This design was run with a modified .lib file in place of the original IHP SG13G2 PDK's. Gate delays, capacitances and power were changed (see the excerpt below), so these are not the results of the original IHP SG13G2. The PDK's .lef, .gds and wire RC files are unchanged.

File: src/rtl/blt_cmd_sched.sv
// blt_cmd_sched: Bluetooth command frame parser and direction scheduler
// for the Snake game core. Frames are 0xA5, CMD, CMD^0xFF.
module blt_cmd_sched #(
  parameter int BYTE_TIMEOUT = 50_000,
  parameter int LINK_TIMEOUT = 50_000_000
) (
  input  logic       clk,
  input  logic       rst,
  input  logic       rx_ack,
  input  logic [7:0] rx_data,
  input  logic       tick,
  input  logic       game_over,
  output logic [1:0] dir,
  output logic       paused,
  output logic       restart,
  output logic       link_alive,
  output logic [7:0] err_cnt
);

  localparam int BW = $clog2(BYTE_TIMEOUT + 1);
  localparam int LW = $clog2(LINK_TIMEOUT + 1);
  localparam logic [BW-1:0] BT_LAST = BW'(BYTE_TIMEOUT - 1);
  localparam logic [LW-1:0] LT_LAST = LW'(LINK_TIMEOUT - 1);

  localparam logic [7:0] HDR       = 8'hA5;
  localparam logic [7:0] C_UP      = 8'h01;
  localparam logic [7:0] C_DOWN    = 8'h02;
  localparam logic [7:0] C_LEFT    = 8'h03;
  localparam logic [7:0] C_RIGHT   = 8'h04;
  localparam logic [7:0] C_PAUSE   = 8'h10;
  localparam logic [7:0] C_RESTART = 8'h20;

  typedef enum logic [1:0] {
    S_HDR = 2'd0,
    S_CMD = 2'd1,
    S_CHK = 2'd2
  } state_t;

  state_t          state;
  logic [7:0]      cmd_r;
  logic [BW-1:0]   byte_tmr;
  logic [LW-1:0]   link_cnt;

  logic [1:0]      q_mem [4];
  logic [1:0]      wptr;
  logic [1:0]      rptr;
  logic [2:0]      count;

  logic            is_dir;
  logic            is_pause;
  logic            is_rst;
  logic            chk_hit;
  logic            chk_ok;
  logic            good;
  logic            bad;
  logic            tmo;
  logic            do_rst;
  logic            do_pause;
  logic            dir_cmd;
  logic [1:0]      push_val;
  logic [1:0]      tail_idx;
  logic [1:0]      ref_dir;
  logic            rev;
  logic            do_pop;
  logic            do_push;

  // Classify the latched command byte.
  always_comb begin
    is_dir   = 1'b0;
    is_pause = 1'b0;
    is_rst   = 1'b0;
    case (cmd_r)
      C_UP, C_DOWN, C_LEFT, C_RIGHT: is_dir = 1'b1;
      C_PAUSE:   is_pause = 1'b1;
      C_RESTART: is_rst   = 1'b1;
      default: ;
    endcase
  end

  // Frame verdict, byte timeout and queue push/pop decisions.
  always_comb begin
    chk_hit  = rx_ack && (state == S_CHK);
    chk_ok   = (rx_data == ~cmd_r);
    good     = chk_hit && chk_ok && (is_dir || is_pause || is_rst);
    bad      = chk_hit && !good;
    tmo      = !rx_ack && (state != S_HDR) && (byte_tmr == BT_LAST);
    do_rst   = good && is_rst;
    do_pause = good && is_pause && !game_over;
    dir_cmd  = good && is_dir && !game_over;
    push_val = cmd_r[1:0] - 2'd1;
    tail_idx = wptr - 2'd1;
    ref_dir  = (count != 3'd0) ? q_mem[tail_idx] : dir;
    // Same direction or its reverse share bit 1.
    rev      = (push_val[1] == ref_dir[1]);
    do_pop   = tick && !paused && (count != 3'd0) && !do_rst;
    do_push  = dir_cmd && !rev && ((count != 3'd4) || do_pop);
  end

  // Parser FSM, inter-byte timer and saturating error counter.
  always_ff @(posedge clk) begin
    if (rst) begin
      state    <= S_HDR;
      cmd_r    <= 8'h00;
      byte_tmr <= '0;
      err_cnt  <= 8'h00;
    end else begin
      if (rx_ack || state == S_HDR || tmo) begin
        byte_tmr <= '0;
      end else begin
        byte_tmr <= byte_tmr + 1'b1;
      end
      if ((bad || tmo) && err_cnt != 8'hFF) begin
        err_cnt <= err_cnt + 8'h01;
      end
      if (tmo) begin
        state <= S_HDR;
      end else if (rx_ack) begin
        case (state)
          S_HDR: begin
            if (rx_data == HDR) begin
              state <= S_CMD;
            end
          end
          S_CMD: begin
            cmd_r <= rx_data;
            state <= S_CHK;
          end
          S_CHK: begin
            state <= S_HDR;
          end
          default: begin
            state <= S_HDR;
          end
        endcase
      end
    end
  end

  // Pause level, restart pulse and link-health watchdog.
  always_ff @(posedge clk) begin
    if (rst) begin
      paused     <= 1'b0;
      restart    <= 1'b0;
      link_alive <= 1'b0;
      link_cnt   <= '0;
    end else begin
      restart <= do_rst;
      if (do_rst) begin
        paused <= 1'b0;
      end else if (do_pause) begin
        paused <= ~paused;
      end
      if (good) begin
        link_alive <= 1'b1;
        link_cnt   <= '0;
      end else if (link_alive) begin
        if (link_cnt == LT_LAST) begin
          link_alive <= 1'b0;
          link_cnt   <= '0;
        end else begin
          link_cnt <= link_cnt + 1'b1;
        end
      end
    end
  end

  // Direction FIFO; a pop reads the pre-push head so a full queue can
  // take a push in the same cycle it releases one.
  always_ff @(posedge clk) begin
    if (rst) begin
      wptr  <= 2'd0;
      rptr  <= 2'd0;
      count <= 3'd0;
      dir   <= 2'd3;
      for (int i = 0; i < 4; i++) begin
        q_mem[i] <= 2'd0;
      end
    end else if (do_rst) begin
      wptr  <= 2'd0;
      rptr  <= 2'd0;
      count <= 3'd0;
      dir   <= 2'd3;
    end else begin
      if (do_push) begin
        q_mem[wptr] <= push_val;
        wptr        <= wptr + 2'd1;
      end
      if (do_pop) begin
        dir  <= q_mem[rptr];
        rptr <= rptr + 2'd1;
      end
      count <= count + {2'b00, do_push} - {2'b00, do_pop};
    end
  end

endmodule

File: config.mk
export PLATFORM = ihp-sg13g2
export DESIGN_NAME = blt_cmd_sched
export DESIGN_NICKNAME = d
export VERILOG_FILES = /design/src/rtl/blt_cmd_sched.sv
export SDC_FILE = /design/constraint.sdc
export NUM_CORES = 1
export LEC_CHECK = 0
export BUFFER_PORTS_ARGS = -buffer_cell sg13g2_buf_2
export CORE_ASPECT_RATIO = 1.5
export CORE_UTILIZATION = 35
export DETAILED_ROUTE_END_ITERATION = 10
export LIB_FILES = /design/modified/sg13g2_stdcell_typ_1p20V_25C.lib
export PLACE_DENSITY = 0.59
export SETUP_SLACK_MARGIN = 0.15
export SYNTH_ARGS = -nofsm -noshare
export SYNTH_HDL_FRONTEND = slang
export SYNTH_SLANG_ARGS = --single-unit
File: constraint.sdc
create_clock -name clk -period 1.8 [get_ports clk]
set_input_delay 0.36 -clock clk [delete_from_list [all_inputs] [get_ports clk]]
set_output_delay 0.36 -clock clk [all_outputs]
set_load 0.03 [all_outputs]
File: ihp-sg13g2_excerpts/config.mk
# Excerpt of ihp-sg13g2/config.mk
# The design's config.mk overrides what is set with ?=.
export DONT_USE_CELLS += \
sg13g2_lgcp_1 \
sg13g2_sighold \
sg13g2_slgcp_1 \
sg13g2_dfrbp_2
export IO_PLACER_V ?= Metal2
export IO_PLACER_H ?= Metal3
export MIN_ROUTING_LAYER    ?= Metal2
export MAX_ROUTING_LAYER    ?= Metal5
File: ihp-sg13g2_excerpts/tech.lef
# Excerpt of ihp-sg13g2/lef/sg13g2_tech.lef
LAYER Metal1
  TYPE ROUTING ;
  DIRECTION HORIZONTAL ;
  PITCH 0.42 ;
  WIDTH 0.16 ;
END Metal1
LAYER Metal2
  TYPE ROUTING ;
  DIRECTION VERTICAL ;
  PITCH 0.48 ;
  WIDTH 0.20 ;
END Metal2
LAYER Metal3
  TYPE ROUTING ;
  DIRECTION HORIZONTAL ;
  PITCH 0.42 ;
  WIDTH 0.20 ;
END Metal3
LAYER Metal4
  TYPE ROUTING ;
  DIRECTION VERTICAL ;
  PITCH 0.48 ;
  WIDTH 0.20 ;
END Metal4
LAYER Metal5
  TYPE ROUTING ;
  DIRECTION HORIZONTAL ;
  PITCH 0.42 ;
  WIDTH 0.20 ;
END Metal5
# Excerpt of ihp-sg13g2/lef/sg13g2_stdcell.lef
SITE CoreSite
  CLASS CORE ;
  SIZE 0.48 BY 3.78 ;
END CoreSite
File: ihp-sg13g2_excerpts/setRC.tcl
# Excerpt of ihp-sg13g2/setRC.tcl
# kohm/um and pF/um, for estimates until the routed wires are extracted.
set_layer_rc -layer Metal2 -resistance 2.53519E-03 -capacitance 1.69121E-04
set_layer_rc -layer Metal3 -resistance 1.54329E-03 -capacitance 1.82832E-04
set_layer_rc -layer Metal4 -resistance 6.31424E-04 -capacitance 1.66454E-04
set_layer_rc -layer Metal5 -resistance 6.84051E-04 -capacitance 8.57431E-05
set_wire_rc -signal -resistance 2.07259E-03 -capacitance 1.73072E-04
set_wire_rc -clock -resistance 2.48603E-03 -capacitance 1.44812E-04
File: ihp-sg13g2_excerpts/modified/cells.lib
/* modified .lib: these are not the original PDK's values */
/* An excerpt, not the whole library; the values are the modified ones that the flow read. Cells:
   for some kinds of gate, the type with the most total area after synthesis (run 1). Some cells of
   the worst setup path after synthesis (run 1) are included. Delay tables are given for some arcs
   of that path, cut to the rows and columns near its slews and loads. Of an arc's conditions, only
   those that set its delay on the path are kept. Further tables are examples, with their first few
   index points only. Other cells, attributes and tables are omitted. */
/* /design/modified/sg13g2_stdcell_typ_1p20V_25C.lib (modified) */
library (sg13g2_stdcell_typ_1p20V_25C) {
  delay_model : table_lookup;
  capacitive_load_unit (1,pf);
  leakage_power_unit : "1pW";
  time_unit : "1ns";
  voltage_unit : "1V";
  nom_voltage : 1.2;
  power_lut_template (POWER_7x7ds1) {
    variable_1 : input_transition_time;
    variable_2 : total_output_net_capacitance;
  }
  lu_table_template (TIMING_DELAY_7x7ds1) {
    variable_1 : input_net_transition;
    variable_2 : total_output_net_capacitance;
  }
  power_lut_template (passive_POWER_7x1ds1) {
    variable_1 : input_transition_time;
  }
  cell (sg13g2_a21oi_1) {
    area : 9.072;
    cell_leakage_power : 105.319;
    pin (Y) {
      direction : "output";
      function : "!((A1*A2)+B1)";
      timing () {
        related_pin : "A1";
        timing_sense : negative_unate;
        timing_type : combinational;
        cell_rise (TIMING_DELAY_7x7ds1) {
          index_1 ("0.0186, 0.0966, 0.174");
          index_2 ("0.001, 0.0234");
          values ( \
            "0.0426883, 0.16262", \
            "0.0661095, 0.192157", \
            "0.0789303, 0.216991" \
          );
        }
      }
    }
    pin (A1) {
      direction : "input";
      capacitance : 0.00343587;
      rise_capacitance : 0.00340395;
      fall_capacitance : 0.00346779;
    }
    pin (A2) {
      direction : "input";
      capacitance : 0.00347642;
      rise_capacitance : 0.00352923;
      fall_capacitance : 0.0034236;
    }
    pin (B1) {
      direction : "input";
      capacitance : 0.00328125;
      rise_capacitance : 0.00336163;
      fall_capacitance : 0.00320088;
    }
  }
  cell (sg13g2_and4_1) {
    area : 14.5152;
    cell_leakage_power : 118.489;
    pin (X) {
      direction : "output";
      function : "(A*B*C*D)";
      timing () {
        related_pin : "A";
        timing_sense : positive_unate;
        timing_type : combinational;
        cell_rise (TIMING_DELAY_7x7ds1) {
          index_1 ("0.0186, 0.0966, 0.174");
          index_2 ("0.001, 0.0234");
          values ( \
            "0.124023, 0.214348", \
            "0.156807, 0.24788", \
            "0.183583, 0.275656" \
          );
        }
      }
    }
    pin (A) {
      direction : "input";
      capacitance : 0.0021091;
      rise_capacitance : 0.0020972;
      fall_capacitance : 0.00212099;
    }
    pin (B) {
      direction : "input";
      capacitance : 0.00222125;
      rise_capacitance : 0.00225193;
      fall_capacitance : 0.00219057;
    }
    pin (C) {
      direction : "input";
      capacitance : 0.00221716;
      rise_capacitance : 0.00225612;
      fall_capacitance : 0.00217819;
    }
    pin (D) {
      direction : "input";
      capacitance : 0.00222424;
      rise_capacitance : 0.00227161;
      fall_capacitance : 0.00217687;
    }
  }
  cell (sg13g2_buf_1) {
    area : 7.2576;
    cell_leakage_power : 177.61;
    pin (X) {
      direction : "output";
      function : "A";
    }
    pin (A) {
      direction : "input";
      capacitance : 0.00205968;
      rise_capacitance : 0.00208638;
      fall_capacitance : 0.00203299;
    }
  }
  cell (sg13g2_buf_4) {
    area : 14.5152;
    pin (X) {
      direction : "output";
      function : "A";
      timing () {
        related_pin : "A";
        timing_sense : positive_unate;
        timing_type : combinational;
        cell_fall (TIMING_DELAY_7x7ds1) {
          index_1 ("0.0186, 0.0966, 0.174");
          index_2 ("0.001, 0.0936");
          values ( \
            "0.0549512, 0.111448", \
            "0.0878637, 0.145248", \
            "0.109582, 0.168802" \
          );
        }
      }
    }
    pin (A) {
      direction : "input";
      capacitance : 0.00336896;
      rise_capacitance : 0.00351187;
      fall_capacitance : 0.00322605;
    }
  }
  cell (sg13g2_dfrbpq_1) {
    area : 48.9888;
    cell_leakage_power : 740.248;
    pin (Q) {
      direction : "output";
      function : "IQ";
      timing () {
        related_pin : "CLK";
        timing_sense : non_unate;
        timing_type : rising_edge;
        cell_rise (TIMING_DELAY_7x7ds1) {
          index_1 ("0.0186, 0.0966");
          index_2 ("0.001, 0.0234, 0.039");
          values ( \
            "0.190701, 0.270298, 0.323144", \
            "0.236537, 0.316836, 0.369823" \
          );
        }
      }
    }
    pin (CLK) {
      direction : "input";
      capacitance : 0.0026312;
      rise_capacitance : 0.00282088;
      fall_capacitance : 0.00240989;
      internal_power () {
        rise_power (passive_POWER_7x1ds1) {
          index_1 ("0.0186, 0.0966, 0.174");
          values ( \
            "0.0162388, 0.0156709, 0.0157097" \
          );
        }
      }
    }
    pin (D) {
      direction : "input";
      capacitance : 0.00134864;
      rise_capacitance : 0.00133905;
      fall_capacitance : 0.00135823;
    }
    pin (RESET_B) {
      direction : "input";
      capacitance : 0.00483233;
      rise_capacitance : 0.00484176;
      fall_capacitance : 0.00482446;
    }
    ff (IQ,IQN) {
      clear : "RESET_B'";
      clocked_on : "CLK";
      next_state : "D";
    }
  }
  cell (sg13g2_inv_1) {
    area : 5.4432;
    cell_leakage_power : 77.4939;
    pin (Y) {
      direction : "output";
      function : "!(A)";
      timing () {
        related_pin : "A";
        timing_sense : negative_unate;
        timing_type : combinational;
        cell_rise (TIMING_DELAY_7x7ds1) {
          index_1 ("0.0186, 0.0966");
          index_2 ("0.001, 0.0234, 0.039");
          values ( \
            "0.0178913, 0.0738603, 0.111479", \
            "0.0346551, 0.11082, 0.149938" \
          );
        }
      }
    }
    pin (A) {
      direction : "input";
      capacitance : 0.00358431;
      rise_capacitance : 0.003649;
      fall_capacitance : 0.00351964;
    }
  }
  cell (sg13g2_mux2_1) {
    area : 18.144;
    cell_leakage_power : 214.315;
    pin (X) {
      direction : "output";
      function : "(!S*A0)+(S*A1)";
      timing () {
        related_pin : "S";
        timing_sense : negative_unate;
        timing_type : combinational;
        when : "(A0 * !A1)";
        cell_rise (TIMING_DELAY_7x7ds1) {
          index_1 ("0.174, 0.3294");
          index_2 ("0.001, 0.0234");
          values ( \
            "0.111918, 0.157669", \
            "0.131319, 0.177112" \
          );
        }
      }
    }
    pin (A0) {
      direction : "input";
      capacitance : 0.00364252;
      rise_capacitance : 0.00369814;
      fall_capacitance : 0.00358688;
    }
    pin (A1) {
      direction : "input";
      capacitance : 0.00377884;
      rise_capacitance : 0.00383424;
      fall_capacitance : 0.00372344;
    }
    pin (S) {
      direction : "input";
      capacitance : 0.00661591;
      rise_capacitance : 0.00667653;
      fall_capacitance : 0.00655528;
    }
  }
  cell (sg13g2_nand2_1) {
    area : 7.2576;
    cell_leakage_power : 110.494;
    pin (Y) {
      direction : "output";
      function : "!(A*B)";
    }
    pin (A) {
      direction : "input";
      capacitance : 0.00305909;
      rise_capacitance : 0.0031033;
      fall_capacitance : 0.00301487;
    }
    pin (B) {
      direction : "input";
      capacitance : 0.00315681;
      rise_capacitance : 0.00328179;
      fall_capacitance : 0.00303181;
    }
  }
  cell (sg13g2_nand3b_1) {
    area : 12.7008;
    pin (Y) {
      direction : "output";
      function : "!(!A_N*B*C)";
      timing () {
        related_pin : "C";
        timing_sense : negative_unate;
        timing_type : combinational;
        cell_fall (TIMING_DELAY_7x7ds1) {
          index_1 ("0.0186, 0.0966, 0.174, 0.3294, 0.6408");
          index_2 ("0.001, 0.0234");
          values ( \
            "0.0734863, 0.239499", \
            "0.10397, 0.27688", \
            "0.124355, 0.308694", \
            "0.152807, 0.363407", \
            "0.190379, 0.454393" \
          );
        }
      }
    }
    pin (A_N) {
      direction : "input";
      capacitance : 0.00235591;
      rise_capacitance : 0.00238767;
      fall_capacitance : 0.00232415;
    }
    pin (B) {
      direction : "input";
      capacitance : 0.00315148;
      rise_capacitance : 0.00326352;
      fall_capacitance : 0.00303942;
    }
    pin (C) {
      direction : "input";
      capacitance : 0.00316923;
      rise_capacitance : 0.00329782;
      fall_capacitance : 0.00304064;
    }
  }
  cell (sg13g2_nand4_1) {
    area : 10.8864;
    pin (Y) {
      direction : "output";
      function : "!(A*B*C*D)";
      timing () {
        related_pin : "D";
        timing_sense : negative_unate;
        timing_type : combinational;
        cell_fall (TIMING_DELAY_7x7ds1) {
          index_1 ("0.0186, 0.0966");
          index_2 ("0.001, 0.0234, 0.039");
          values ( \
            "0.101207, 0.318286, 0.467796", \
            "0.132729, 0.353782, 0.503732" \
          );
        }
      }
    }
    pin (A) {
      direction : "input";
      capacitance : 0.00304329;
      rise_capacitance : 0.00307662;
      fall_capacitance : 0.00300995;
    }
    pin (B) {
      direction : "input";
      capacitance : 0.00319096;
      rise_capacitance : 0.0032934;
      fall_capacitance : 0.00308851;
    }
    pin (C) {
      direction : "input";
      capacitance : 0.00321081;
      rise_capacitance : 0.00332673;
      fall_capacitance : 0.0030949;
    }
    pin (D) {
      direction : "input";
      capacitance : 0.0031793;
      rise_capacitance : 0.00330855;
      fall_capacitance : 0.00305007;
    }
  }
  cell (sg13g2_nor2_1) {
    area : 7.2576;
    cell_leakage_power : 68.8265;
    pin (Y) {
      direction : "output";
      function : "!(A+B)";
      internal_power () {
        related_pin : "B";
        rise_power (POWER_7x7ds1) {
          index_1 ("0.0186, 0.0966, 0.174");
          index_2 ("0.001, 0.0234");
          values ( \
            "0.00227585, 0.00270153", \
            "0.00219086, 0.00244346", \
            "0.00234786, 0.00242092" \
          );
        }
      }
    }
    pin (A) {
      direction : "input";
      capacitance : 0.00282783;
      rise_capacitance : 0.00280133;
      fall_capacitance : 0.00285434;
    }
    pin (B) {
      direction : "input";
      capacitance : 0.00271473;
      rise_capacitance : 0.00278328;
      fall_capacitance : 0.00264617;
    }
  }
  cell (sg13g2_nor4_2) {
    area : 21.7728;
    pin (Y) {
      direction : "output";
      function : "!(A+B+C+D)";
      timing () {
        related_pin : "A";
        timing_sense : negative_unate;
        timing_type : combinational;
        cell_rise (TIMING_DELAY_7x7ds1) {
          index_1 ("0.0186, 0.0966");
          index_2 ("0.001, 0.0468, 0.078");
          values ( \
            "0.107868, 0.374531, 0.553379", \
            "0.13256, 0.399756, 0.579247" \
          );
        }
      }
    }
    pin (A) {
      direction : "input";
      capacitance : 0.00535576;
      rise_capacitance : 0.00529389;
      fall_capacitance : 0.00541762;
    }
    pin (B) {
      direction : "input";
      capacitance : 0.00531696;
      rise_capacitance : 0.00530082;
      fall_capacitance : 0.00533309;
    }
    pin (C) {
      direction : "input";
      capacitance : 0.00527502;
      rise_capacitance : 0.00530114;
      fall_capacitance : 0.00524889;
    }
    pin (D) {
      direction : "input";
      capacitance : 0.00514659;
      rise_capacitance : 0.00531837;
      fall_capacitance : 0.00497481;
    }
  }
  cell (sg13g2_o21ai_1) {
    area : 9.072;
    cell_leakage_power : 121.574;
    pin (Y) {
      direction : "output";
      function : "!((A1+A2)*B1)";
      timing () {
        related_pin : "A1";
        timing_sense : negative_unate;
        timing_type : combinational;
        cell_rise (TIMING_DELAY_7x7ds1) {
          index_1 ("0.0186, 0.0966");
          index_2 ("0.001, 0.0234");
          values ( \
            "0.0655047, 0.219154", \
            "0.0934413, 0.250911" \
          );
        }
      }
    }
    pin (A1) {
      direction : "input";
      capacitance : 0.00401214;
      rise_capacitance : 0.00412237;
      fall_capacitance : 0.00390191;
    }
    pin (A2) {
      direction : "input";
      capacitance : 0.00397531;
      rise_capacitance : 0.00419777;
      fall_capacitance : 0.00375286;
    }
    pin (B1) {
      direction : "input";
      capacitance : 0.00381946;
      rise_capacitance : 0.00392655;
      fall_capacitance : 0.00371237;
    }
  }
  cell (sg13g2_or2_1) {
    area : 9.072;
    cell_leakage_power : 120.64;
    pin (X) {
      direction : "output";
      function : "(A+B)";
      timing () {
        related_pin : "A";
        timing_sense : positive_unate;
        timing_type : combinational;
        cell_rise (TIMING_DELAY_7x7ds1) {
          index_1 ("0.0186, 0.0966");
          index_2 ("0.001, 0.0234, 0.039");
          values ( \
            "0.0636944, 0.138245, 0.187325", \
            "0.105689, 0.180832, 0.229971" \
          );
        }
      }
    }
    pin (A) {
      direction : "input";
      capacitance : 0.00244406;
      rise_capacitance : 0.00243471;
      fall_capacitance : 0.00245341;
    }
    pin (B) {
      direction : "input";
      capacitance : 0.00227415;
      rise_capacitance : 0.00232547;
      fall_capacitance : 0.00222282;
    }
  }
  cell (sg13g2_tiehi) {
    area : 7.2576;
    cell_leakage_power : 70.26;
    pin (L_HI) {
      direction : "output";
      function : "1";
    }
  }
  cell (sg13g2_xnor2_1) {
    area : 14.5152;
    cell_leakage_power : 183.081;
    pin (Y) {
      direction : "output";
      function : "!(A^B)";
      timing () {
        related_pin : "A";
        timing_sense : non_unate;
        timing_type : combinational;
        cell_rise (TIMING_DELAY_7x7ds1) {
          index_1 ("0.0186, 0.0966");
          index_2 ("0.001, 0.0234");
          values ( \
            "0.0342695, 0.117441", \
            "0.0516208, 0.137707" \
          );
        }
      }
      internal_power () {
        related_pin : "B";
        rise_power (POWER_7x7ds1) {
          index_1 ("0.0186, 0.0966");
          index_2 ("0.001, 0.0234, 0.039");
          values ( \
            "0.00867058, 0.00863454, 0.00843783", \
            "0.00830304, 0.00847488, 0.00843312" \
          );
        }
      }
    }
    pin (A) {
      direction : "input";
      capacitance : 0.00736454;
      rise_capacitance : 0.00740802;
      fall_capacitance : 0.00732107;
    }
    pin (B) {
      direction : "input";
      capacitance : 0.00666569;
      rise_capacitance : 0.00669359;
      fall_capacitance : 0.00663778;
    }
  }
}
(results with the modified .lib)
== Word level (Yosys, flattened, before mapping) ==
Memories as Yosys holds them, arrays and structs flattened. A register that Yosys moved wholly into a read port is not among the register bits.
Index checks and enable logic that the tools add are counted.

* Register bits after elaboration: 70
* Bits in writable memories: 8
* Input port bits: 13
* Output and inout bits: 13
* Word-level logic and storage cells: 99
* Memories: 1

{| class="wikitable"
|+ Memory list
! memory !! words !! width !! rd ports !! clocked after memory_dff !! wr ports !! RTL line !! text
|-
| q_mem || 4 || 2 || 2 || 1 || 4 || 44 || <nowiki>logic [1:0] q_mem [4];</nowiki>
|}

* $add $sub $neg: 9
* Equality and inequality tests: 16
* Multiplexer cells: 19
* Bitwise gates (word level): 3
* Reductions and logical operators: 40

{| class="wikitable"
|+ Operator list
! operator !! number
|-
| adder 26 x 1 -> 26 bit, second input constant || 1
|-
| equality test 26 bit, second input constant || 1
|-
| two-way mux 26 bit || 1
|-
| logical AND 1 bit || 17
|-
| adder 16 x 1 -> 16 bit, second input constant || 1
|-
| equality test 16 bit, second input constant || 1
|-
| equality test 8 x 2 -> 1 bit, second input constant || 2
|-
| two-way mux 1 bit || 13
|-
| OR reduction 2 bit || 5
|-
| adder 8 x 1 -> 8 bit, second input constant || 1
|-
| equality test 8 x 1 -> 1 bit, second input constant || 1
|-
| equality test 8 x 3 -> 1 bit, second input constant || 1
|-
| equality test 8 x 5 -> 1 bit, second input constant || 1
|-
| equality test 8 x 6 -> 1 bit, second input constant || 1
|-
| equality test 8 bit || 1
|-
| equality test 8 bit, second input constant || 1
|-
| two-way mux 2 bit || 4
|-
| inequality test 8 bit, second input constant || 1
|-
| NOT 8 bit || 1
|-
| logical NOT 1 bit || 6
|-
| logical OR 1 bit || 6
|-
| adder 2 x 1 -> 2 bit, second input constant || 2
|-
| one-hot mux 2 bit (2 select lines) || 1
|-
| OR reduction 4 bit || 1
|-
| 14 further kinds || 16
|}

== Logic depth before layout (Yosys ltp) ==
Gate-level depths: netlist (run 1).

* Word-level depth: 17
* Gate-level depth with buffers: 11
* Gate-level depth less buffers: 6

== Least setup slack after synthesis (run 1) ==
OpenSTA, ideal clock, no wires.

* Kind: in2reg
* Start point: input port rx_ack
* End point: memory q_mem[0][0]
* Library setup time: 0.140 ns
* Arrival time: 1.399 ns
* Data required time: 1.660 ns
* Setup slack: 0.261 ns
* Cell stages on the path: 8
* Path buffers: 2
* Cells stage by stage: nand3b_1 buf_4 nor2_2 nand4_1 buf_4 nor4_2 nand3b_1 mux2_1

{| class="wikitable"
|+ RTL lines
! item !! RTL line !! text
|-
| start: declaration || 9 || <nowiki>input logic rx_ack,</nowiki>
|-
| end: declaration || 44 ||
|}

== Worst setup path in the final report (run 1) ==
* Start point: register state[0]
* End point: register err_cnt[5]

* Longest elaborated chain between the ends: 8
* Elaborated cells between the ends (all ways): 11
* Classes of those cells: eq/ne (1); reduce/logical (10)

{| class="wikitable"
|+ Ends and longest elaborated chain
! item !! RTL line !! text
|-
| start: declaration || 39 || <nowiki>state_t state;</nowiki>
|-
| start signal: assignment || 102 || <nowiki>state <= S_HDR;</nowiki>
|-
| start signal: assignment || 116 || <nowiki>state <= S_HDR;</nowiki>
|-
| start signal: assignment || 121 || <nowiki>state <= S_CMD;</nowiki>
|-
| equality test 2 bit || 82 || <nowiki>chk_hit = rx_ack && (state == S_CHK);</nowiki>
|-
| logical AND 1 bit || 82 ||
|-
| logical AND 1 bit (2 in series) || 84 || <nowiki>good = chk_hit && chk_ok && (is_dir || is_pause || is_rst);</nowiki>
|-
| logical NOT 1 bit || 85 || <nowiki>bad = chk_hit && !good;</nowiki>
|-
| logical AND 1 bit || 85 ||
|-
| logical OR 1 bit (*) || 112 || <nowiki>if ((bad || tmo) && err_cnt != 8'hFF) begin</nowiki>
|-
| logical AND 1 bit (*) || 112 ||
|-
| end signal: assignment || 113 || <nowiki>err_cnt <= err_cnt + 8'h01;</nowiki>
|-
| end: declaration || 17 || <nowiki>output logic [7:0] err_cnt</nowiki>
|}

Every way passes the cells marked *; elsewhere a longest branch is shown, timed or not.
A chain may end at the register's enable or synchronous reset.

== Cells and area after synthesis (run 1), for the excerpt's cell types ==
{| class="wikitable"
|+ Instances and area
! cell type !! number !! area of all instances (um2)
|-
| dfrbpq_1 || 80 || 3,919.1
|-
| nor2_1 || 78 || 566.1
|-
| xnor2_1 || 28 || 406.4
|-
| mux2_1 || 20 || 362.9
|-
| nand2_1 || 43 || 312.1
|-
| buf_1 || 25 || 181.4
|-
| a21oi_1 || 17 || 154.2
|-
| nand4_1 || 13 || 141.5
|-
| inv_1 || 20 || 108.9
|-
| o21ai_1 || 11 || 99.8
|-
| nand3b_1 || 7 || 88.9
|-
| nor4_2 || 4 || 87.1
|-
| and4_1 || 5 || 72.6
|-
| buf_4 || 2 || 29.0
|-
| or2_1 || 3 || 27.2
|-
| tiehi || 1 || 7.3
|-
| other types (19) || 131 || 1,511.4
|-
| total || 488 || 8,075.9
|}

== Cell delays on the worst setup path before layout (run 1) ==
OpenSTA, ideal clock, no wires.

* Kind: in2reg
* Arrival at the input port: 0.3600 ns

{| class="wikitable"
|+ Arc by arc
! cell type !! arc !! transitions !! input slew (ns) !! fanout !! load (pF) !! arc delay (ns)
|-
| nand3b_1 || C -> Y || rise -> fall || 0.0000 || 1 || 0.0032 || 0.0826
|-
| buf_4 || A -> X || fall -> fall || 0.0737 || 6 || 0.0201 || 0.0900
|-
| nor2_2 || A -> Y || fall -> rise || 0.0282 || 1 || 0.0033 || 0.0478
|-
| nand4_1 || D -> Y || rise -> fall || 0.0354 || 1 || 0.0032 || 0.1297
|-
| buf_4 || A -> X || fall -> fall || 0.1008 || 5 || 0.0172 || 0.0991
|-
| nor4_2 || A -> Y || fall -> rise || 0.0272 || 6 || 0.0222 || 0.2338
|-
| nand3b_1 || C -> Y || rise -> fall || 0.2414 || 2 || 0.0131 || 0.2425
|-
| mux2_1 || S -> X || fall -> rise || 0.1818 || 1 || 0.0013 || 0.1136
|}

* Arrival time: 1.3990 ns
* Data required time: 1.6597 ns
* Setup slack: 0.2606 ns

(results with the modified .lib)
==> summary.md, run 1 <==
| Metric | Value |
|---|---|
| Outcome | complete, but fails checks |
| Violated checks | max-fanout violations |
| Detailed placement HPWL | 9.339 mm |
| Vias per cell | 5.447 |
| Final wirelength | 12.37 mm |
| Well Taps | 0 |
| Hold WC Path Type | in2reg |
| Most frequent cells in the layout | tiehi, dfrbpq_1, nor2_1 |
| Logic gate share of total power | 0.066 |
| Maxcap violations | 0 |
| Final setup viols | 0 |
| Seq cells post-synth | 80 |
| Share of cells above drive strength 1 | 0.1050 |
| Mapped Area | 8076 sq um |
| Main synth FF type | dfrbpq_1 |
| Antenna cells | 0 |
| Antenna-violating nets left | 0 |
| Hold-critical path depth | 2 |
| Final Cell Area | 9546 sq um |
| Metal3 wirelength from detailed routing | between 5 and 6 mm |
| RSZ-0062 raised after global routing | yes |
| Mapped Cells | between 400 and 500 |
| Root Buffer | buf_8 |
| Area Growth Syn to Fin | 18.20% |
| Setup ws final | roughly 260 ps |
| Fin Setup TNS | 0 ps |
| Gpl congestion | 0.4990 |
| Reg2Reg Setup Slack | 260 ps |
| DR iter-0 viols | a little under 100 |
| Crit share post-route | 0.8528 |
| Switching share of power | 0.1301 |
| GRT overflow | 0 |
| Vias | approximately 3,300 |
| Fin crit period | ~1500 ps |
| Worst EP arrival | approximately 1600 ps |
| Vias in the first global route | 3,442 |
| Yosys top cell area share | 0.4853 |
| GRT Overall Usage | 0.04996 |
| Total core area | between 20,000 and 25,000 sq um |
| Die Height | 221.0 microns |
| Startpoint types | register |
| Skew-Pair Late Insertion Delay | around 240 ps |
| Clk pwr share | 0.306 |
| Port bufs | 25 |
| First-pass GRT wire length | around 20 mm |
| Sw power | around 0.00077 W |
| Pins over their fanout limit | 1 |
| Synth top area cells | dfrbpq_1, nor2_1, xnor2_1 |
| CTS tree | done |
| Sequential share of the synthesized area | 0.4853 |
| Initial core utilization | 0.3608 |
| Mean Syn Cell Area | 16.55 sq um |
| Class of the most critical setup path | reg2reg |
| # DRC | 0 |
| Max-slew violations | 0 |
| Pre-CTS setup slack | between 20 and 30 ps |
| Initial antenna violation count | 0 |
| Die Wd | 159.0 microns |
| Final hold vios | 0 |
| Lkg Pwr | a little over 1000 nW |
| Int Power | 0.005116 W |
| Max_slew headroom | 0.8879 |
| R2R Path End | err_cnt[5] |
| Total CTS buffers | 17 |
| Worst r2r src | state[0] |
| WL Metal4 | approximately 200 microns |
| Path depth of the worst reg2reg path | 9 |
| Yosys warns | 1 |
| Worst-Margin Slew | approximately 280 ps |
| I/O pins | 26 |
| Hold EP | err_cnt[5] |
| PD cells | 616.3 nW/um^2 |
| Largest net degree at the start of global routing | 17 |
| CTS sink count | 80 |
| Die ar. | 35,150 sq um |
| Most common cell after layout, fill and taps aside | tiehi |
| Unique masters post-synth | 35 |
| Launch point of the worst path | state[0] |
| Hold path start | rst |
| Seq pwr share | 0.628 |
| Area leader, netlist | dfrbpq_1 |
| Post-DR wirelength/cell | 20.62 microns |
| WP data required | 1860 ps |
| Peak supply drop | 6.309 mV |
| Nets@finish | ~620 |
| FP Rows | 48 |
| Clk slew on worst S/H paths | 20 ps |
| Setup crit end kind | register |
| Fmax | 651.5 MHz |
| Drt first pass iters | 4 |
| Post-DP Area | between 8000 and 9000 sq um |
| WL Metal2 | 7.064 mm |
| Htree depth | 4 |
| Max FO, Critical Path | 6 |
| Clock tree buffer depth | 2 |
| Clk_skew | 2.430 ps |
==> layout make-up <==
cell class	instances	area, sq um
timing repair buffer	55	473.6
clock buffer	17	749.3
multi-input combinational	348	3712
inverter	20	108.9
sequential	80	3921
fill	1374	12840
tie	80	580.6
==> power groups by stage <==
stage / Clock (W) / Sequential (W) / Combinational, W
finish: 0.00180 / 0.00370 / 0.000389
global route: 0.00190 / 0.00370 / 0.000431
CTS: 0.00185 / 0.00370 / 0.000390
detailed placement: 0 / 0.00372 / 0.000389
global placement: 0 / 0.00372 / 0.000378
floorplan: 0 / 0.00371 / 0.000324
==> cell families after synthesis <==
logic type             Yosys count  synth area share
other                            1         0.0008987
XOR/XNOR                        53           0.09526
flip-flops                      80            0.4853
AND/OR/NAND/NOR                238            0.2635
AO/OA/AOI/OAI                   34           0.04111
multiplexers                    23           0.05909
buffers and inverters           59           0.05482
==> worst max path at each step <==
stage             endpoint  cells past startpoint
3_3_place_gp   q_mem[1][1]                      7
5_1_grt         err_cnt[5]                      9
3_5_place_dp   q_mem[1][0]                      7
6_report        err_cnt[5]                      9
4_1_cts           count[0]                      9
2_1_floorplan  q_mem[0][0]                      8
==> stage by stage <==
step	utilization	std cells	hold WS, ps	total power (W)
final	0.4265	600	308.5	0.005883
after global routing	0.4265	600	308.8	0.006036
after CTS	0.4238	594	298.3	0.005934
after detailed placement	0.3899	576	325.4	0.004110
after global placement	0.3899	576	315.6	0.004098
after floorplan	-	567	304.5	0.004031
==> worst max-delay path: stages, from the launching register on <==
cell	delay, ps
dfrbpq_1	270
nand3b_1	180
buf_1	90
nor2_2	50
nand4_1	160
buf_1	130
a21oi_1	110
buf_1	140
nor3_1	60
nor4_1	150
==> cells in the mapped netlist (2+ instances only) <==
master,instances
and2_1,7
nand2b_1,8
nor2b_1,13
nand3b_1,7
nand2_1,43
nor2_1,78
xor2_1,25
or3_1,2
nor3_2,2
nand3_1,22
nor3_1,16
mux4_1,3
a221oi_1,2
nor4_2,4
and3_1,4
xnor2_1,28
mux2_1,20
nor4_1,7
and4_1,5
or2_1,3
a21o_1,3
a21oi_1,17
nand4_1,13
buf_2,11
dfrbpq_1,80
inv_1,20
buf_4,2
o21ai_1,11
nor2b_2,2
buf_1,25
==> flip-flops by register name, summed over array words and instances (netlist names), 2 cells and up <==
register and flops:
byte_tmr 16, cmd_r 8, count 3, dir 2, err_cnt 8, link_cnt 26, q_mem 8, rptr 2
state 2, wptr 2
==> routing by layer <==
| layer | share of wire | GRT usage |
|---|---|---|
| Metal4 | 0.016 | 0 |
| Metal2 | 0.57 | 0.1290 |
| Metal3 | 0.41 | 0.07740 |
| Metal5 | 0 | 0 |
==> repair_timing <==
item,CTS,global route
setup buffers,1,6
setup endpoints to repair,6,52
hold endpoints to repair,0,0
resized for setup,0,6
hold buffers,0,0
pin swaps,1,3
cloned,0,0
Power figures use the tool's default switching activity.
==> run 2, diff against run 1 <==
- ABC_AREA: unset -> 1
- CAP_MARGIN: unset -> 10
- PLACE_DENSITY: 0.59 -> 0.6
(results with the modified .lib)
==> run 2 against run 1 <==
Net effect:
- the flow still finishes with violations (max-fanout violations)
- clock skew up 2.6 ps
- largest power group unchanged
- global-route usage up 0.26 points
- synthesized area down 4.6%
- clock power about the same
==> summary.md, run 2 <==
| Metric | Value |
|---|---|
| Outcome | complete, but fails checks |
| Violated checks | max-fanout violations |
| GRT overflow | 0 (unchanged) |
| Crit share post-route | 0.8509 (-0.001926) |
| Die Wd | 156.1 microns (-1.8%) |
| Port bufs | 25 (unchanged) |
| Max-slew violations | 0 (unchanged) |
| Htree depth | 4 (unchanged) |
| CTS tree | done |
| Cell Count, Final, Fillers Out | 667 (+11%) |
| Fin crit period | 1532 ps (-3.467 ps) |
| DR iter-0 viols | 164 (+69%) |
| Root Buffer | buf_8 |
| Top Registers | link_cnt x26, byte_tmr x16 |
| Area leader, netlist | dfrbpq_1 |
| Lkg Pwr | 961.6 nW (-6.9%) |
| WL Metal2 | 7.502 mm (+6.2%) |
| FP Rows | 47 (-2.1%) |
| Die ar. | 33,830 sq um (-3.8%) |
| Sw power | 0.0007326 W (-4.3%) |
| Total core area | 21,400 sq um (-4.4%) |
| Mapped Cells | 529 (+8.4%) |
| Total CTS buffers | 17 (unchanged) |
| Max FO, Critical Path | 3 (-3) |
| Setup crit end kind | register |
| Pre-CTS setup slack | -11.49 ps (-38.95 ps) |
| Reg area | 3928 sq um (+0.19%) |
| Yosys warns | 1 (unchanged) |
| Vias in the first global route | 3,531 (+2.6%) |
| GRT Overall Usage | 0.05254 (+0.002579) |
| Mean Syn Cell Area | 14.56 sq um (-12%) |
| Final Cell Area | 9435 sq um (-1.2%) |
| Die Height | 216.7 microns (-2.0%) |
| Main synth FF type | dfrbpq_1 |
| Worst EP arrival | 1630 ps (+40 ps) |
| Max_slew headroom | 0.8994 (+0.01152) |
| Path depth of the worst reg2reg path | 15 (+6) |
| Post-DP Area | 8517 sq um (-2.4%) |
| Hold WC Path Type | in2reg |
| Final setup viols | 0 (unchanged) |
| Most frequent cells in the layout | nor2_1, tiehi, dfrbpq_1 |
| Clk pwr share | 0.313 (+0.007) |
| Antenna-violating nets left | 0 (unchanged) |
| Pins over their fanout limit | 1 (unchanged) |
| Skew-Pair Late Insertion Delay | 250 ps (about the same) |
| Most flops, register | link_cnt |
| WP data required | 1900 ps (+40 ps) |
| Post-synth top cells | nor2_1, dfrbpq_1, inv_1 |
| Vias per cell | 5.168 (-5.1%) |
| Top-count cell post-synth | nor2_1 |
| Clock tree buffer depth | 2 (unchanged) |
| Max reg flops | 26 (unchanged) |
| Unique masters post-synth | 29 (-17%) |
| Setup ws final | 268.4 ps (+3.467 ps) |
| WL Metal4 | 115 microns (-44%) |
| Drt first pass iters | 4 (unchanged) |
| Metal3 wirelength from detailed routing | 4.788 mm (-6.2%) |
| Synth top area cells | dfrbpq_1, nor2_1, nor3_1 |
| Final wirelength | 12.41 mm (+0.28%) |
| Yosys top cell area share | 0.5088 (+0.02356) |
| Hold-critical path depth | 3 (+1) |
| Footprint of the multi-input gates | 3306 sq um (-11%) |
| Sequential share of the synthesized area | 0.5088 (+0.02356) |
| Largest net degree at the start of global routing | 17 (unchanged) |
| Clk_skew | 5.012 ps (+2.582 ps) |
| Peak supply drop | 11.04 mV (+75%) |
| Initial core utilization | 0.3598 (-0.0009766) |
| Seq cells post-synth | 80 (unchanged) |
| # DRC | 0 (unchanged) |
| Detailed placement HPWL | 9.797 mm (+4.9%) |
| PD cells | 609.7 nW/um^2 (-1.1%) |
| Placed cell count | 637 (+11%) |
| Worst-Margin Slew | 252.1 ps (-28.88 ps) |
| Final hold vios | 0 (unchanged) |
| RSZ-0062 raised after global routing | no |
| Switching share of power | 0.1274 (-0.002769) |
| Post-DR wirelength/cell | 18.60 microns (-9.8%) |
| Startpoint types | register |
| I/O pins | 26 (unchanged) |
| Int Power | 0.005019 W (-1.9%) |
| Most common cell after layout, fill and taps aside | nor2_1 |
| Well Taps | 0 (unchanged) |
| Gpl congestion | 0.4724 (-5.3%) |
| Filler Cell Count | 1,327 (-3.4%) |
| Clk slew on worst S/H paths | 20 ps (about the same) |
| Area Growth Syn to Fin | 22.50% |
| CTS sink count | 80 (unchanged) |
| Fin Setup TNS | 0 ps (unchanged) |
| Logic gate share of total power | 0.050 (-0.016) |
| Initial antenna violation count | 0 (unchanged) |
| Mapped Area | 7702 sq um (-4.6%) |
| Vias | 3,447 (+5.5%) |
| Fmax | 652.9 MHz (+0.23%) |
| Antenna cells | 0 (unchanged) |
| Seq pwr share | 0.637 (+0.009) |
| Share of cells above drive strength 1 | 0.1349 (+0.02993) |
| Class of the most critical setup path | reg2reg |
| First-pass GRT wire length | 20.35 mm (about the same) |
| Nets@finish | 682 (+11%) |
| Maxcap violations | 0 (unchanged) |
run 2: cell families after synthesis:
kind of cell	synth area share
compound gates	0.05534
flops	0.5088
buf+inv	0.06902
simple gates	0.3187
xor+xnor	0.04712
other cells	0.0009423
run 2: worst max-delay path: stages, from the launching register on:
cell      delay (ps)
dfrbpq_2         230
inv_2             30
nor2_2            70
nand2_2           70
nor2_2            90
inv_2             40
nor2b_2           70
nand2_2           70
nor2_2            90
nand2_2           90
nor3_2            90
nand3_1          100
buf_2            100
nor3_2           120
buf_1             90
nor3_2            30
run 2: final timing paths:
check | start | end | slack (ps)
max | byte_tmr[0] | byte_tmr[14] | 270
min | rx_data[5] | cmd_r[5] | 320
max reg2reg | byte_tmr[0] | byte_tmr[14] | 270
min reg2reg | link_cnt[15] | link_cnt[15] | 340
run 2: final cells by class:
type | count | area share
repair buffers | 57 | 0.04923
inverters | 73 | 0.04308
clock buffers | 17 | 0.07942
tie cells | 80 | 0.06154
multi-input cells | 360 | 0.3504
flip-flops and latches | 80 | 0.4163
run 2: repair_timing:
action | 4_1_cts | 5_1_grt
pin swaps | 1 | 5
hold buffers | 0 | 0
resized for setup | 0 | 20
endpoints found under the setup margin | 2 | 36
setup buffers | 1 | 12
run 2: power groups by stage:
stage / sequential [W] / combinational, W / clock [W]
6_report: 0.00366 / 0.000289 / 0.00180
5_1_grt: 0.00366 / 0.000321 / 0.00190
4_1_cts: 0.00366 / 0.000281 / 0.00184
3_5_place_dp: 0.00369 / 0.000280 / 0
3_3_place_gp: 0.00369 / 0.000277 / 0
2_1_floorplan: 0.00369 / 0.000213 / 0
run 2: metal layers:
metal / track usage / vias up / part of all wire
Metal5: 0 / - / 0
Metal1: - / 1959 / -
Metal2: 0.1375 / 1461 / 0.60
Metal4: 0 / 0 / 0.0093
Metal3: 0.07808 / 27 / 0.39
run 2: through the flow:
| step | utilization | hold slack [ps] | total power (W) |
|---|---|---|---|
| 3_3_place_gp | 0.3979 | 325.9 | 0.003963 |
| 2_1_floorplan | - | 310.0 | 0.003900 |
| 6_report | 0.4408 | 321.5 | 0.005752 |
| 4_1_cts | 0.4332 | 314.9 | 0.005784 |
| 5_1_grt | 0.4408 | 323.3 | 0.005891 |
| 3_5_place_dp | 0.3979 | 332.0 | 0.003968 |
==> run 3, diff against run 2 <==
- CTS_BUF_LIST: unset -> sg13g2_buf_4 sg13g2_buf_8
(results with the modified .lib)
==> run 3 against run 2 <==
Net effect:
- the flow still finishes with violations (max-fanout violations)
- via count increased by 1.5%
- global-route usage about the same
- setup slack about the same
- wire length increased by 0.16%
- design area decreased by 3.2%
- clock-buffer cell count unchanged
- core utilization decreased by 1.4 points
- first-iteration DRC count decreased by 29%
- clock power decreased by 39%
- die area unchanged
- clock skew decreased by 1.7 ps
- register-to-register slack about the same
==> summary.md, run 3 (same netlist as run 2, synthesis figures left out) <==
| Metric | Value |
|---|---|
| Outcome | complete, but fails checks |
| Violated checks | max-fanout violations |
| Launch point of the worst path | byte_tmr[0] |
| Die Height | 216.7 microns (unchanged) |
| Final wirelength | 12.43 mm (+0.16%) |
| Die Wd | 156.1 microns (unchanged) |
| Most frequent cells in the layout | nor2_1, tiehi, dfrbpq_1 |
| Class of the most critical setup path | reg2reg |
| Maxcap violations | 0 (unchanged) |
| CP Cell Sequence | inv_2 > nor2_2 > nand2_2 > nor2_2 > inv_2 > nor2b_2 > nand2_2 > nor2_2 > nand2_2 > nor3_2 > nand3_1 > buf_2 > nor3_2 > buf_1 > nor3_2 |
| Final setup viols | 0 (unchanged) |
| WP data required | 1840 ps (-60 ps) |
| WL Metal2 | 7.291 mm (-2.8%) |
| Skew-Pair Late Insertion Delay | 190 ps (-60 ps) |
| First-pass GRT wire length | 20.44 mm (+0.46%) |
| Vias in the first global route | 3,534 (+0.085%) |
| Fmax | 652.9 MHz (about the same) |
| Largest net degree at the start of global routing | 17 (unchanged) |
| Post-DR wirelength/cell | 18.49 microns (-0.58%) |
| Design Power | 0.005045 W (-12%) |
| Gpl congestion | 0.4724 (unchanged) |
| Crit share post-route | 0.8509 (about the same) |
| Reg2Reg Setup Slack | 270 ps (about the same) |
| Vias per cell | 5.208 (+0.78%) |
| GRT overflow | 0 (unchanged) |
| Port bufs | 25 (unchanged) |
| FP Rows | 47 (unchanged) |
| Drt first pass iters | 4 (unchanged) |
| Pins over their fanout limit | 1 (unchanged) |
| Total CTS buffers | 17 (unchanged) |
| Clock tree buffer depth | 2 (unchanged) |
| # DRC | 0 (unchanged) |
| GRT Overall Usage | 0.05225 (-0.0002909) |
| DR iter-0 viols | 116 (-29%) |
| Antenna cells | 0 (unchanged) |
| Hold WC Path Type | reg2reg |
| Crit-path max cell delay | 230 ps (about the same) |
| Filler Cell Count | 1,356 (+2.2%) |
| Final hold vios | 0 (unchanged) |
| Total core area | 21,400 sq um (unchanged) |
| CP max-delay cell | dfrbpq_2 |
| CTS sink count | 80 (unchanged) |
| Area Growth Syn to Fin | 18.54% |
| RSZ-0062 raised after global routing | yes |
| Most common cell after layout, fill and taps aside | nor2_1 |
| Htree depth | 4 (unchanged) |
| Startpoint types | register |
| Detailed placement HPWL | 9.797 mm (unchanged) |
| Die ar. | 33,830 sq um (unchanged) |
| Footprint of the multi-input gates | 3309 sq um (+0.11%) |
| Lkg Pwr | 966.9 nW (+0.55%) |
| Cell Count, Final, Fillers Out | 672 (+0.75%) |
| Placed cell count | 637 (unchanged) |
| Max reg flops | 26 (unchanged) |
| Well Taps | 0 (unchanged) |
| Hold EP | link_cnt[15] |
| Path depth of the worst reg2reg path | 15 (unchanged) |
| Max_slew headroom | 0.9027 (+0.003212) |
| Nets@finish | 687 (+0.73%) |
| Most flops, register | link_cnt |
| Clk slew on worst S/H paths | 20 ps (about the same) |
| Metal3 wirelength from detailed routing | 4.804 mm (+0.33%) |
| I/O pins | 26 (unchanged) |
| Antenna-violating nets left | 0 (unchanged) |
| CTS tree | done |
| Fin Setup TNS | 0 ps (unchanged) |
| Share of cells above drive strength 1 | 0.1384 (+0.003460) |
| Initial core utilization | 0.3598 (unchanged) |
| Worst EP arrival | 1570 ps (-60 ps) |
| Top Registers | link_cnt x26, byte_tmr x16 |
| Hold path start | link_cnt[15] |
| Max-slew violations | 0 (unchanged) |
| Fin util | 0.4265 (-0.01424) |
| Worst r2r src | byte_tmr[0] |
| Hold-critical path depth | 2 (-1) |
| R2R Path End | byte_tmr[14] |
| Worst-Margin Slew | 244.1 ps (-8.055 ps) |
| Peak supply drop | 11.06 mV (+0.24%) |
| Fin crit period | 1532 ps (-0.03400 ps) |
| Highest metal used | Metal4 |
| PD cells | 552.6 nW/um^2 (-9.4%) |
| Vias | 3,500 (+1.5%) |
| Reg area | 3932 sq um (about the same) |
| WL Metal4 | 331 microns (+190%) |
| Max FO, Critical Path | 3 (unchanged) |
| Root Buffer | buf_8 |
| Clk_skew | 3.286 ps (-1.726 ps) |
| Setup crit end kind | register |
| Initial antenna violation count | 0 (unchanged) |
[run 3: changes by cell type in the layout (fill, tap and decap cells not counted), sizes merged]
cell  previous run  this run
buf             74        79
[run 3: metrics by stage]
| step | hold WS, ps | setup slack (ps) | instance area, sq um |
|---|---|---|---|
| 6_report | 335.6 | 268.5 | 9130 |
| 3_3_place_gp | 325.9 | 36.33 | 8517 |
| 2_1_floorplan | 310.0 | 281.4 | 8275 |
| 4_1_cts | 341.3 | 132.2 | 8929 |
| 5_1_grt | 361.0 | 139.0 | 9130 |
| 3_5_place_dp | 332.0 | -11.49 | 8517 |
[run 3: worst max-delay path by stage]
stage                        end  slack, ps  cells past startpoint
global route        byte_tmr[15]        140                     15
CTS                     count[2]        130                     13
global placement     q_mem[0][1]         40                     13
finish              byte_tmr[14]        270                     15
detailed placement   q_mem[0][1]        -10                     13
floorplan            q_mem[3][1]        280                     13
[run 3: worst max-delay path: cells and delay by family (launching register included)]
family | cells | cell delay, ps
buf+inv | 4 | 260
flops | 1 | 230
simple gates | 11 | 910
[run 3: what timing repair did]
item / in CTS / in global routing
setup buffers: 1 / 17
pin swaps: 1 / 7
setup endpoints to repair: 6 / 50
hold buffers: 0 / 0
gates resized for setup: 1 / 22
[run 3: metal layers]
layer	global-route usage	vias to the layer above
Metal1	-	1977
Metal3	0.07672	64
Metal2	0.1373	1459
Metal4	0.0006488	0
Metal5	0	-
[run 3: final cells by class]
| class | instances | area share |
|---|---|---|
| clock buffer | 17 | 0.04392 |
| tie | 80 | 0.06359 |
| timing repair buffer | 62 | 0.05485 |
| multi-input combinational | 360 | 0.3625 |
| sequential | 80 | 0.4306 |
| inverter | 73 | 0.04452 |
[run 3: report_power, final]
group	total [W]	internal [W]	switching, W
clock	0.00110	0.000660	0.000434
combinational	0.000289	0.000117	0.000172
sequential	0.00366	0.00363	0.0000284
total	0.00505	0.00441	0.000635
